===== config.mk =====
export PLATFORM = ihp-sg13g2
export DESIGN_NAME = sfi_resp
export DESIGN_NICKNAME = d
export VERILOG_FILES = /design/src/rtl/sfi_pkg.sv /design/src/rtl/sfi_fifo.sv /design/src/rtl/sfi_resp.sv
export SDC_FILE = /design/constraint.sdc
export NUM_CORES = 1
export LEC_CHECK = 0
export BUFFER_PORTS_ARGS = -buffer_cell sg13g2_buf_2
export CELL_PAD_IN_SITES_DETAIL_PLACEMENT = 1
export CELL_PAD_IN_SITES_GLOBAL_PLACEMENT = 1
export CORE_MARGIN = 22
export CORE_UTILIZATION = 50
export CTS_CLUSTER_DIAMETER = 30
export CTS_CLUSTER_SIZE = 8
export DETAILED_ROUTE_END_ITERATION = 16
export PLACE_DENSITY_LB_ADDON = 0.1
export SYNTH_ARGS = -nofsm -noshare
export SYNTH_HDL_FRONTEND = slang
export SYNTH_HIERARCHICAL = 1
export SYNTH_SLANG_ARGS = --single-unit

===== constraint.sdc =====
create_clock -name clk -period 2.6 [get_ports clk]
set_input_delay 0.13 -clock clk [delete_from_list [all_inputs] [get_ports clk]]
set_output_delay 0.13 -clock clk [all_outputs]
set_load 0.005 [all_outputs]

===== src/rtl/sfi_pkg.sv =====
// Shared definitions for the SFI response path: FSM state encoding,
// default sandbox window and the field layout of a 64-bit request word.
package sfi_pkg;

  typedef enum logic [1:0] {
    IDLE   = 2'd0,
    RUN    = 2'd1,
    LOCKED = 2'd2
  } state_t;

  localparam logic [31:0] SBX_BASE_DEF = 32'hA219_0000;
  localparam logic [31:0] SBX_MASK_DEF = 32'hFFFF_0000;

  // Request word layout: effective address in the upper half, payload below.
  localparam int unsigned ADDR_MSB = 63;
  localparam int unsigned ADDR_LSB = 32;
  localparam int unsigned DATA_MSB = 31;
  localparam int unsigned DATA_LSB = 0;

  // True when the address falls inside the masked sandbox window.
  function automatic logic in_sandbox(input logic [31:0] addr,
                                      input logic [31:0] base,
                                      input logic [31:0] mask);
    return (addr & mask) == base;
  endfunction

endpackage


===== src/rtl/sfi_fifo.sv =====
// Accepted-request FIFO: power-of-two depth, pointers carry one extra
// wrap bit so full and empty are distinguishable without a counter.
module sfi_fifo #(
  parameter int unsigned WIDTH = 64,
  parameter int unsigned DEPTH = 4
) (
  input  logic             clk,
  input  logic             rst_n,
  input  logic             push,
  input  logic [WIDTH-1:0] wdata,
  input  logic             pop,
  output logic [WIDTH-1:0] rdata,
  output logic             full,
  output logic             empty
);

  localparam int unsigned AW = (DEPTH > 1) ? $clog2(DEPTH) : 1;
  localparam logic [AW:0] PTR_ONE = {{AW{1'b0}}, 1'b1};

  logic [WIDTH-1:0] mem [DEPTH];
  logic [AW:0]      wr_ptr;
  logic [AW:0]      rd_ptr;

  assign empty = (wr_ptr == rd_ptr);
  assign full  = (wr_ptr[AW] != rd_ptr[AW]) && (wr_ptr[AW-1:0] == rd_ptr[AW-1:0]);
  assign rdata = mem[rd_ptr[AW-1:0]];

  // Pointer update; reset discards any queued entries.
  always_ff @(posedge clk or negedge rst_n) begin
    if (!rst_n) begin
      wr_ptr <= '0;
      rd_ptr <= '0;
    end else begin
      if (push && !full)  wr_ptr <= wr_ptr + PTR_ONE;
      if (pop  && !empty) rd_ptr <= rd_ptr + PTR_ONE;
    end
  end

  // Storage write; contents are don't-care until the pointers cover them.
  always_ff @(posedge clk) begin
    if (push && !full) mem[wr_ptr[AW-1:0]] <= wdata;
  end

endmodule


===== src/rtl/sfi_resp.sv =====
// SFI response stage: accepts filtered request words, drops and counts the
// rejected (all-zero) ones, queues good words and forwards them to memory.
// Optional feature macro: SFI_RECHECK_EN re-validates the address against
// the sandbox window and treats out-of-window words as faults as well.
module sfi_resp
  import sfi_pkg::*;
#(
  parameter int unsigned DEPTH       = 4,
  parameter logic [31:0] SBX_BASE    = SBX_BASE_DEF,
  parameter logic [31:0] SBX_MASK    = SBX_MASK_DEF,
  parameter int unsigned FAULT_LIMIT = 3
) (
  input  logic        clk,
  input  logic        rst_n,
  input  logic        req_valid,
  input  logic [63:0] req_data,
  output logic        req_ready,
  output logic        mem_valid,
  output logic [31:0] mem_addr,
  output logic [31:0] mem_wdata,
  input  logic        mem_ready,
  output logic        fault_irq,
  output logic [15:0] fault_count,
  input  logic        fault_clr
);

  state_t      state;
  logic        fifo_full;
  logic        fifo_empty;
  logic [63:0] head;
  logic        req_xfer;
  logic        word_zero;
  logic        sbx_hit;
  logic        bad_word;
  logic        fault;
  logic        push;
  logic        pop;
  logic [15:0] count_inc;

  assign req_ready = (state == RUN) && !fifo_full;
  assign req_xfer  = req_valid && req_ready;
  assign word_zero = (req_data == '0);
  assign sbx_hit   = in_sandbox(req_data[ADDR_MSB:ADDR_LSB], SBX_BASE, SBX_MASK);

`ifdef SFI_RECHECK_EN
  assign bad_word = word_zero || !sbx_hit;
`else
  logic unused_sbx_hit;
  assign unused_sbx_hit = sbx_hit;
  assign bad_word       = word_zero;
`endif

  assign fault = req_xfer && bad_word;
  assign push  = req_xfer && !bad_word;
  assign pop   = mem_valid && mem_ready;

  assign mem_valid = !fifo_empty;
  // Gated so the memory side shows zeros whenever nothing is queued.
  assign mem_addr  = mem_valid ? head[ADDR_MSB:ADDR_LSB] : '0;
  assign mem_wdata = mem_valid ? head[DATA_MSB:DATA_LSB] : '0;

  assign count_inc = (fault_count == 16'hFFFF) ? fault_count : fault_count + 16'd1;

  sfi_fifo #(
    .WIDTH (64),
    .DEPTH (DEPTH)
  ) u_fifo (
    .clk   (clk),
    .rst_n (rst_n),
    .push  (push),
    .wdata (req_data),
    .pop   (pop),
    .rdata (head),
    .full  (fifo_full),
    .empty (fifo_empty)
  );

  // Fault bookkeeping; a clear wins over a coincident fault.
  always_ff @(posedge clk or negedge rst_n) begin
    if (!rst_n) begin
      fault_count <= '0;
      fault_irq   <= 1'b0;
    end else if (fault_clr) begin
      fault_count <= '0;
      fault_irq   <= 1'b0;
    end else if (fault) begin
      fault_count <= count_inc;
      fault_irq   <= 1'b1;
    end
  end

  // Control FSM: lock out new requests once the fault limit is reached.
  always_ff @(posedge clk or negedge rst_n) begin
    if (!rst_n) begin
      state <= IDLE;
    end else begin
      unique case (state)
        IDLE:    state <= RUN;
        RUN:     if (!fault_clr && fault && (32'(count_inc) >= FAULT_LIMIT)) state <= LOCKED;
        LOCKED:  if (fault_clr) state <= RUN;
        default: state <= IDLE;
      endcase
    end
  end

endmodule


==> flow_summary.ini, run 1 <==
[run_status]
outcome = finished, violations left
violations = max-fanout violations

[timing]
grt_setup_unrepaired = no
skew_ps = 7.76
setup_viol = 0
clock.fmax_mhz = 432
fin_crit_sh_pct = 89.0
tightest_slew_ps = 425
min_period_ps = 2320
slew-limit-headroom_pct = 83.1
fanout_violations = 1
hold_viol = 0
finalSetupTns_ps = 0
drv_slew = 0

[detailed_routing]
antenna_left = 0
wl_metal3_um = 22500
drt_iter0_drc = 398
first_pass_iters = 4
wire_per_inst_um = 35.5
finalWirelength_um = 55100
top_layer = Metal4
dr_wl_metal4_um = 801
wl_metal2_um = 31800
vias = 9048
viasPerCell = 5.82
remaining_drc_errors = 0

[run]
cap_violations = 0

[power_and_ir_drop]
switchingPower_w = 0.00557
seqPwrFrac_pct = 38.4
p_leak_nw = 1020
p_clk_share_pct = 35.7
combPwrFrac_pct = 25.8
power_density_nw_per_um2 = 733
p_sw_share_pct = 22.5
ir_drop_mv = 17.9
p_int_w = 0.0192

[clocking]
clkSinkCount = 281
htreeDepth = 4
cts_made_buffers = 100
cts_tree = built
clk_pin_slew_ps = 20
clk_latency_ps = 400
cts_root_buf = buf_8
cts_resized = 0
clockBufferDepth = 3

[grt]
grt_start_max_net_pins = 17
antenna_found_initial = 0
grt_pass1_wl_um = 83200
grt.total_usage_pct = 10.5
grt_overflow = 0
grt_pass1_vias = 10300

[worst_setup_path]
end_kind = primary output
critPathArrivalTime_ps = 2190
crit_required_ps = 2470
path_max_fanout = 8
r2r-start = u_fifo/wr_ptr[2]
start_kind = flip-flop
crit_type = flip-flop to primary output
startpoint = u_fifo/rd_ptr[0]

[floorplan]
die_w_um = 263
rows = 57
die-area_sq_um = 69200
die_y_um = 263
core_area_sq_um = 47200
tapCellCount = 0
pin_count = 152
start_util_pct = 50.9

[final_layout]
multi_input_area_sq_um = 9200
stdcell_count = 1555
nets = 1559
syn2layout_area_growth_pct = 40.6
final_common_cell = dfrbpq_1
num-fill-cells = 2405
insertedDiodeCount = 0
fin_util_pct = 71.5
ff_latch_area_sq_um = 13800
layout_common_cells = dfrbpq_1, mux2_1, tiehi
drive_gt1_share_pct = 21.4

[placement]
io_buffers = 151
placed_cells = 1319
place_hpwl_um = 35500
gp_congestion = 0.517

[yosys]
synth_seq_cells = 281
ys_warn_count = 4
yosys_most_used_dff = dfrbpq_1
yosysTopAreaCell = dfrbpq_1
postSynthCellCount = 885
ys_types = 31
ys_seq_area_share_pct = 57.4
synth_top_area_share_pct = 57.4
synth_area_leaders = dfrbpq_1, mux2_1, mux4_1
post_synth.cell_area_avg_sq_um = 27.1
synth_area_sq_um = 24000

[worst_hold_path]
min_from = mem_ready
hold_path.class = input pin to flip-flop
-- final cells by class --
class                      instances  area share (%)
multi-input combinational        524            27.3
clock buffer                     122            15.8
clock inverter                    45           0.866
tie                              256            5.51
timing repair buffer             306            9.40
sequential                       281            40.8
inverter                          21           0.339
-- logic make-up (layout without fill, tap and decap cells) --
group	after synthesis	in the layout	share of synthesized area, %
compound gates	23	23	1.09
xor+xnor	8	8	0.484
buf+inv	79	494	4.22
flops	281	281	57.4
mux	320	320	29.5
other cells	1	256	0.0303
simple gates	173	173	7.26
-- synth_stat cells, types with 5 or more instances --
cell type	n
nor2_1	10
mux2_1	256
nor4_2	5
a21oi_1	9
and4_1	7
buf_1	19
nor4_1	19
a221oi_1	9
nor3_1	14
dfrbpq_1	281
nand2_1	7
buf_2	11
buf_8	28
nor2b_1	65
inv_1	21
xnor2_1	7
nand4_1	14
mux4_1	64
nand3_1	13
-- per-stage QoR --
| stage | total power (W) | worst slack [ps] | cell area (sq um) | hold WS (ps) |
|---|---|---|---|---|
| 4_1_cts | 0.0248 | 142 | 33700 | 30.2 |
| 3_5_place_dp | 0.0157 | 138 | 27000 | 284 |
| 6_report | 0.0247 | 285 | 33700 | 44.2 |
| 2_1_floorplan | 0.0137 | 1020 | 25800 | 227 |
| 3_3_place_gp | 0.0156 | 184 | 27000 | 279 |
| 5_1_grt | 0.0257 | 126 | 33700 | 34.4 |
-- power by group through the flow --
| stage | logic [W] | clock network [W] | registers, W |
|---|---|---|---|
| after CTS | 0.00646 | 0.00882 | 0.00950 |
| after global routing | 0.00692 | 0.00907 | 0.00967 |
| after global placement | 0.00616 | 0 | 0.00943 |
| final | 0.00638 | 0.00884 | 0.00950 |
| after detailed placement | 0.00623 | 0 | 0.00948 |
| after floorplan | 0.00455 | 0 | 0.00916 |
-- final timing paths --
kind / end / depth (start not counted) / slack, ps
max: mem_wdata[11] / 6 / 280
min: u_fifo/rd_ptr[0] / 4 / 40
max reg2reg: u_fifo/mem[1][37] / 11 / 440
min reg2reg: u_fifo/wr_ptr[2] / 1 / 290
max in group asynchronous: u_fifo/rd_ptr[1] / 3 / 1970
min in group asynchronous: fault_irq / 2 / 290
-- registers in the layout, indices dropped and copies added (netlist names) --
signal,flops
fault_count,16
u_fifo/mem,256
state,2
fault_irq,1
u_fifo/wr_ptr,3
u_fifo/rd_ptr,3
-- routing by layer --
| layer | up-vias | track usage [%] |
|---|---|---|
| Metal1 | 4612 | - |
| Metal2 | 4331 | 27.9 |
| Metal3 | 105 | 15.3 |
| Metal4 | 0 | 0.258 |
| Metal5 | - | 0 |
-- critical path, cell delays in order, from the launching register on --
cell,delay (ps)
dfrbpq_1,230
buf_1,350
buf_1,310
buf_1,380
mux4_1,310
nor2b_1,90
buf_2,100
-- repair_timing --
action | 4_1_cts | 5_1_grt
hold buffers | 66 | 0
hold endpoints to repair | 260 | 0
setup endpoints to repair | 0 | 49
setup buffers | 0 | 3
Power figures use the tool's default switching activity.
==> run 2: changes to the inputs <==
--- a/config.mk
+++ b/config.mk
@@ -5,10 +5,10 @@
 export SDC_FILE = /design/constraint.sdc
 export NUM_CORES = 1
 export LEC_CHECK = 0
+export ABC_CLOCK_PERIOD_IN_PS = 2600
 export BUFFER_PORTS_ARGS = -buffer_cell sg13g2_buf_2
 export CELL_PAD_IN_SITES_DETAIL_PLACEMENT = 1
 export CELL_PAD_IN_SITES_GLOBAL_PLACEMENT = 1
-export CORE_MARGIN = 22
 export CORE_UTILIZATION = 50
 export CTS_CLUSTER_DIAMETER = 30
 export CTS_CLUSTER_SIZE = 8
==> flow_summary.ini, run 2 (same netlist as run 1, synthesis figures left out) <==
[run_status]
outcome = finished, violations left
violations = max-fanout violations

[placement]
gp_congestion = 0.495
io_buffers = 151
place_hpwl_um = 35000
placed_cells = 1324

[clocking]
clockBufferDepth = 3
cts_setup_buffers = 0
clkSinkCount = 281
clk_pin_slew_ps = 20
htreeDepth = 4
cts_resized = 0
clk_latency_ps = 410
cts_made_buffers = 99
cts_hold_buffers = 66
cts_root_buf = buf_8
cts_tree = built

[grt]
grt_pass1_vias = 10200
grt_overflow = 0
grt_pass1_wl_um = 81300
grt.total_usage_pct = 11.0
antenna_found_initial = 0
grt_start_max_net_pins = 17

[final_layout]
final_common_cell = dfrbpq_1
layout_common_cells = dfrbpq_1, mux2_1, tiehi
largest_reg_flops = 256
multi_input_area_sq_um = 9200
syn2layout_area_growth_pct = 41.3
num-fill-cells = 2360
insertedDiodeCount = 0
drive_gt1_share_pct = 21.7
fin_util_pct = 72.0
ff_latch_area_sq_um = 13800
stdcell_count = 1559
nets = 1560

[floorplan]
rows = 57
die-area_sq_um = 64500
start_util_pct = 51.0
pin_count = 152
core_area_sq_um = 47100
die_y_um = 254
die_w_um = 254
tapCellCount = 0

[worst_setup_path]
path_buf_inv = 4
start_kind = flip-flop
crit_top_cell = buf_1
crit_type = flip-flop to primary output
crit_chain = buf_1, buf_1, buf_1, mux4_1, nor2b_1, buf_2
cp_top_family = buffers and inverters
r2r-start = u_fifo/rd_ptr[0]
critical-path-max-stage-delay_ps = 360
reg2reg_depth = 11
rr_endpoint = u_fifo/mem[2][33]
rrSetupSlack_ps = 410
crit_required_ps = 2470
slowest_stage = buf_1
end_kind = primary output
critPathArrivalTime_ps = 2210
path_max_fanout = 8

[worst_hold_path]
min_to = u_fifo/rd_ptr[0]
min_from = mem_ready
hold_depth = 4
hold_path.class = input pin to flip-flop

[detailed_routing]
first_pass_iters = 4
vias = 9075
wire_per_inst_um = 34.5
viasPerCell = 5.82
drt_iter0_drc = 414
finalWirelength_um = 53800
antenna_left = 0
remaining_drc_errors = 0

[power_and_ir_drop]
ir_drop_mv = 27.3
power_density_nw_per_um2 = 736
p_leak_nw = 1010

[run]
cap_violations = 0

[timing]
fin_crit_sh_pct = 90.1
grt_setup_unrepaired = no
finalSetupTns_ps = 0
fanout_violations = 1
slew-limit-headroom_pct = 81.7
hold_viol = 0
skew_ps = 6.43
drv_slew = 0
setup_viol = 0
tightest_slew_ps = 458
clock.fmax_mhz = 427
min_period_ps = 2340
[run 2: worst max path at each step]
stage,startpoint,to,slack (ps),cells after the start
after global placement,req_data[45],u_fifo/mem[3][58],300,11
after CTS,u_fifo/rd_ptr[0],mem_wdata[22],170,6
final,u_fifo/rd_ptr[0],mem_wdata[22],260,6
after detailed placement,req_data[45],u_fifo/mem[0][51],250,10
after floorplan,u_fifo/rd_ptr[1],u_fifo/mem[3][25],1020,14
after global routing,u_fifo/rd_ptr[0],mem_wdata[22],50,6
[run 2: cell type report]
class | count | share of cell area (%)
repair buffers | 308 | 9.31
clock buffers | 126 | 16.2
tie cells | 256 | 5.48
inverters | 21 | 0.337
multi-input cells | 524 | 27.2
clock inverters | 43 | 0.937
flip-flops and latches | 281 | 40.6
[run 2: tightest hold or removal path: cells and delay by family]
family / cells / cell delay, ps
AND/OR/NAND/NOR: 2 / 180
buffers and inverters: 1 / 60
XOR/XNOR: 1 / 60
[run 2: per-stage QoR]
stage          instance area (sq um)  worst slack, ps  total power, W  hold WS, ps
2_1_floorplan                  25800             1020          0.0137          227
3_3_place_gp                   27000              297          0.0156          276
3_5_place_dp                   27000              252          0.0157          282
4_1_cts                        33900              171          0.0250         31.1
5_1_grt                        33900             48.7          0.0259         28.2
6_report                       33900              257          0.0249         66.9
[run 2: where the power goes]
group          switching, W  internal, W  total [W]
sequential         0.000803      0.00870    0.00951
clock               0.00228      0.00678    0.00906
combinational       0.00249      0.00388    0.00637
[run 2: metal layers]
| layer | vias to the layer above | wire length (um) | GRT usage, % |
|---|---|---|---|
| Metal3 | 131 | 21900 | 15.9 |
| Metal1 | 4613 | - | - |
| Metal2 | 4331 | 30800 | 29.2 |
| Metal4 | 0 | 1100 | 0.402 |
| Metal5 | - | 0 | 0 |
==> run 3: changes to the inputs <==
--- a/config.mk
+++ b/config.mk
@@ -6,13 +6,13 @@
 export NUM_CORES = 1
 export LEC_CHECK = 0
 export ABC_CLOCK_PERIOD_IN_PS = 2600
-export BUFFER_PORTS_ARGS = -buffer_cell sg13g2_buf_2
 export CELL_PAD_IN_SITES_DETAIL_PLACEMENT = 1
 export CELL_PAD_IN_SITES_GLOBAL_PLACEMENT = 1
-export CORE_UTILIZATION = 50
+export CORE_UTILIZATION = 24
 export CTS_CLUSTER_DIAMETER = 30
-export CTS_CLUSTER_SIZE = 8
+export CTS_CLUSTER_SIZE = 7
 export DETAILED_ROUTE_END_ITERATION = 16
+export DONT_BUFFER_PORTS = 1
 export PLACE_DENSITY_LB_ADDON = 0.1
 export SYNTH_ARGS = -nofsm -noshare
 export SYNTH_HDL_FRONTEND = slang
==> flow_summary.ini, run 3 (same netlist as run 1, synthesis figures left out) <==
[timing]
skew_ps = 7.38
min_period_ps = 2380
setup_slack_ps = 216
drv_slew = 0
grt_setup_unrepaired = no
fin_crit_sh_pct = 91.7
clock.fmax_mhz = 419
hold_viol = 0
finalSetupTns_ps = 0
tightest_slew_ps = 612
fanout_violations = 1
setup_viol = 0
slew-limit-headroom_pct = 75.6
holdWs_ps = 163

[power_and_ir_drop]
power_density_nw_per_um2 = 790
p_leak_nw = 4250
ir_drop_mv = 8.65

[final_layout]
syn2layout_area_growth_pct = 47.4
largest_reg_flops = 256
drive_gt1_share_pct = 15.6
nets = 1485
fin_area_sq_um = 35400
fin_util_pct = 35.7
insertedDiodeCount = 0
final_common_cell = dfrbpq_1
layout_common_cells = dfrbpq_1, mux2_1, tiehi

[clocking]
cts_tree = built
cts_setup_buffers = 0
cts_made_buffers = 165
clockBufferDepth = 4
clkSinkCount = 281
cts_root_buf = buf_16
htreeDepth = 5
clk_pin_slew_ps = 20
clk_latency_ps = 390

[floorplan]
die-area_sq_um = 123000
die_w_um = 351
die_y_um = 351
pin_count = 152
rows = 83
tapCellCount = 0
core_area_sq_um = 99100
start_util_pct = 24.2

[detailed_routing]
viasPerCell = 5.66
first_pass_iters = 3
vias = 8392
remaining_drc_errors = 0
wire_per_inst_um = 38.8
drt_iter0_drc = 191
antenna_left = 0
finalWirelength_um = 57500

[run_status]
outcome = finished, violations left
violations = max-fanout violations

[grt]
grt.total_usage_pct = 6.22
grt_pass1_wl_um = 83200
grt_pass1_vias = 9866
grt_overflow = 0
antenna_found_initial = 1
grt_start_max_net_pins = 26

[worst_setup_path]
end_kind = primary output
crit_required_ps = 2470
reg2reg_depth = 11
path_max_fanout = 8
crit_type = flip-flop to primary output
start_kind = flip-flop
critPathArrivalTime_ps = 2250

[worst_hold_path]
hold_path.class = input pin to flip-flop
hold_depth = 6

[placement]
io_buffers = 0
gp_congestion = 0.498
place_hpwl_um = 39600
postPlaceCellArea_sq_um = 25900
pre_cts_ws_ps = 293

[run]
cap_violations = 0
run 3: cell count changes in the layout (fill, tap and decap cells not counted), sizes merged:
cell | before | now
inv | 64 | 78
buf | 368 | 276
dlygate4sd3 | 66 | 68
run 3: area by class of cell:
cell class	count	area (sq um)
inverters	21	114
fillers	6340	63700
clock inverters	57	323
repair buffers	167	2080
clock buffers	177	8030
multi-input cells	524	9200
tie cells	256	1860
flip-flops and latches	281	13800
run 3: through the flow:
| step | std cells | power (W) |
|---|---|---|
| final | 1483 | 0.0279 |
| after global routing | 1483 | 0.0292 |
| after CTS | 1476 | 0.0283 |
| after detailed placement | 1174 | 0.0153 |
| after global placement | 1174 | 0.0153 |
| after floorplan | 1140 | 0.0137 |
run 3: worst paths after layout:
kind | slack (ps) | end | startpoint
max | 220 | mem_addr[16] | u_fifo/rd_ptr[0]
min | 160 | fault_count[1] | req_data[6]
max reg2reg | 480 | u_fifo/mem[2][37] | u_fifo/wr_ptr[0]
min reg2reg | 290 | u_fifo/wr_ptr[2] | u_fifo/wr_ptr[2]
max in group asynchronous | 1560 | fault_count[3] | rst_n
min in group asynchronous | 520 | u_fifo/rd_ptr[1] | rst_n
run 3: critical path, stage by stage (launching register included):
cell	delay, ps
dfrbpq_1	210
buf_1	320
buf_1	390
buf_1	450
mux4_1	370
nor2b_1	120
run 3: power by group:
part,internal (W),switching (W)
Combinational,0.00342,0.00234
Sequential,0.00871,0.000699
Clock,0.00992,0.00285
Total,0.0220,0.00589
run 3: per-layer routing:
| metal | vias up | global-route usage [%] | routed length (um) |
|---|---|---|---|
| Metal1 | 4515 | - | - |
| Metal2 | 3857 | 13.2 | 27800 |
| Metal3 | 14 | 11.7 | 29600 |
| Metal4 | 6 | 0 | 96 |
| Metal5 | - | 0 | 42 |
run 3: repair_timing:
item / CTS / global route
endpoints found under the setup margin: 0 / 4
endpoints found under the hold margin: 304 / 0
gates resized for setup: 0 / 1
hold buffers: 68 / 0
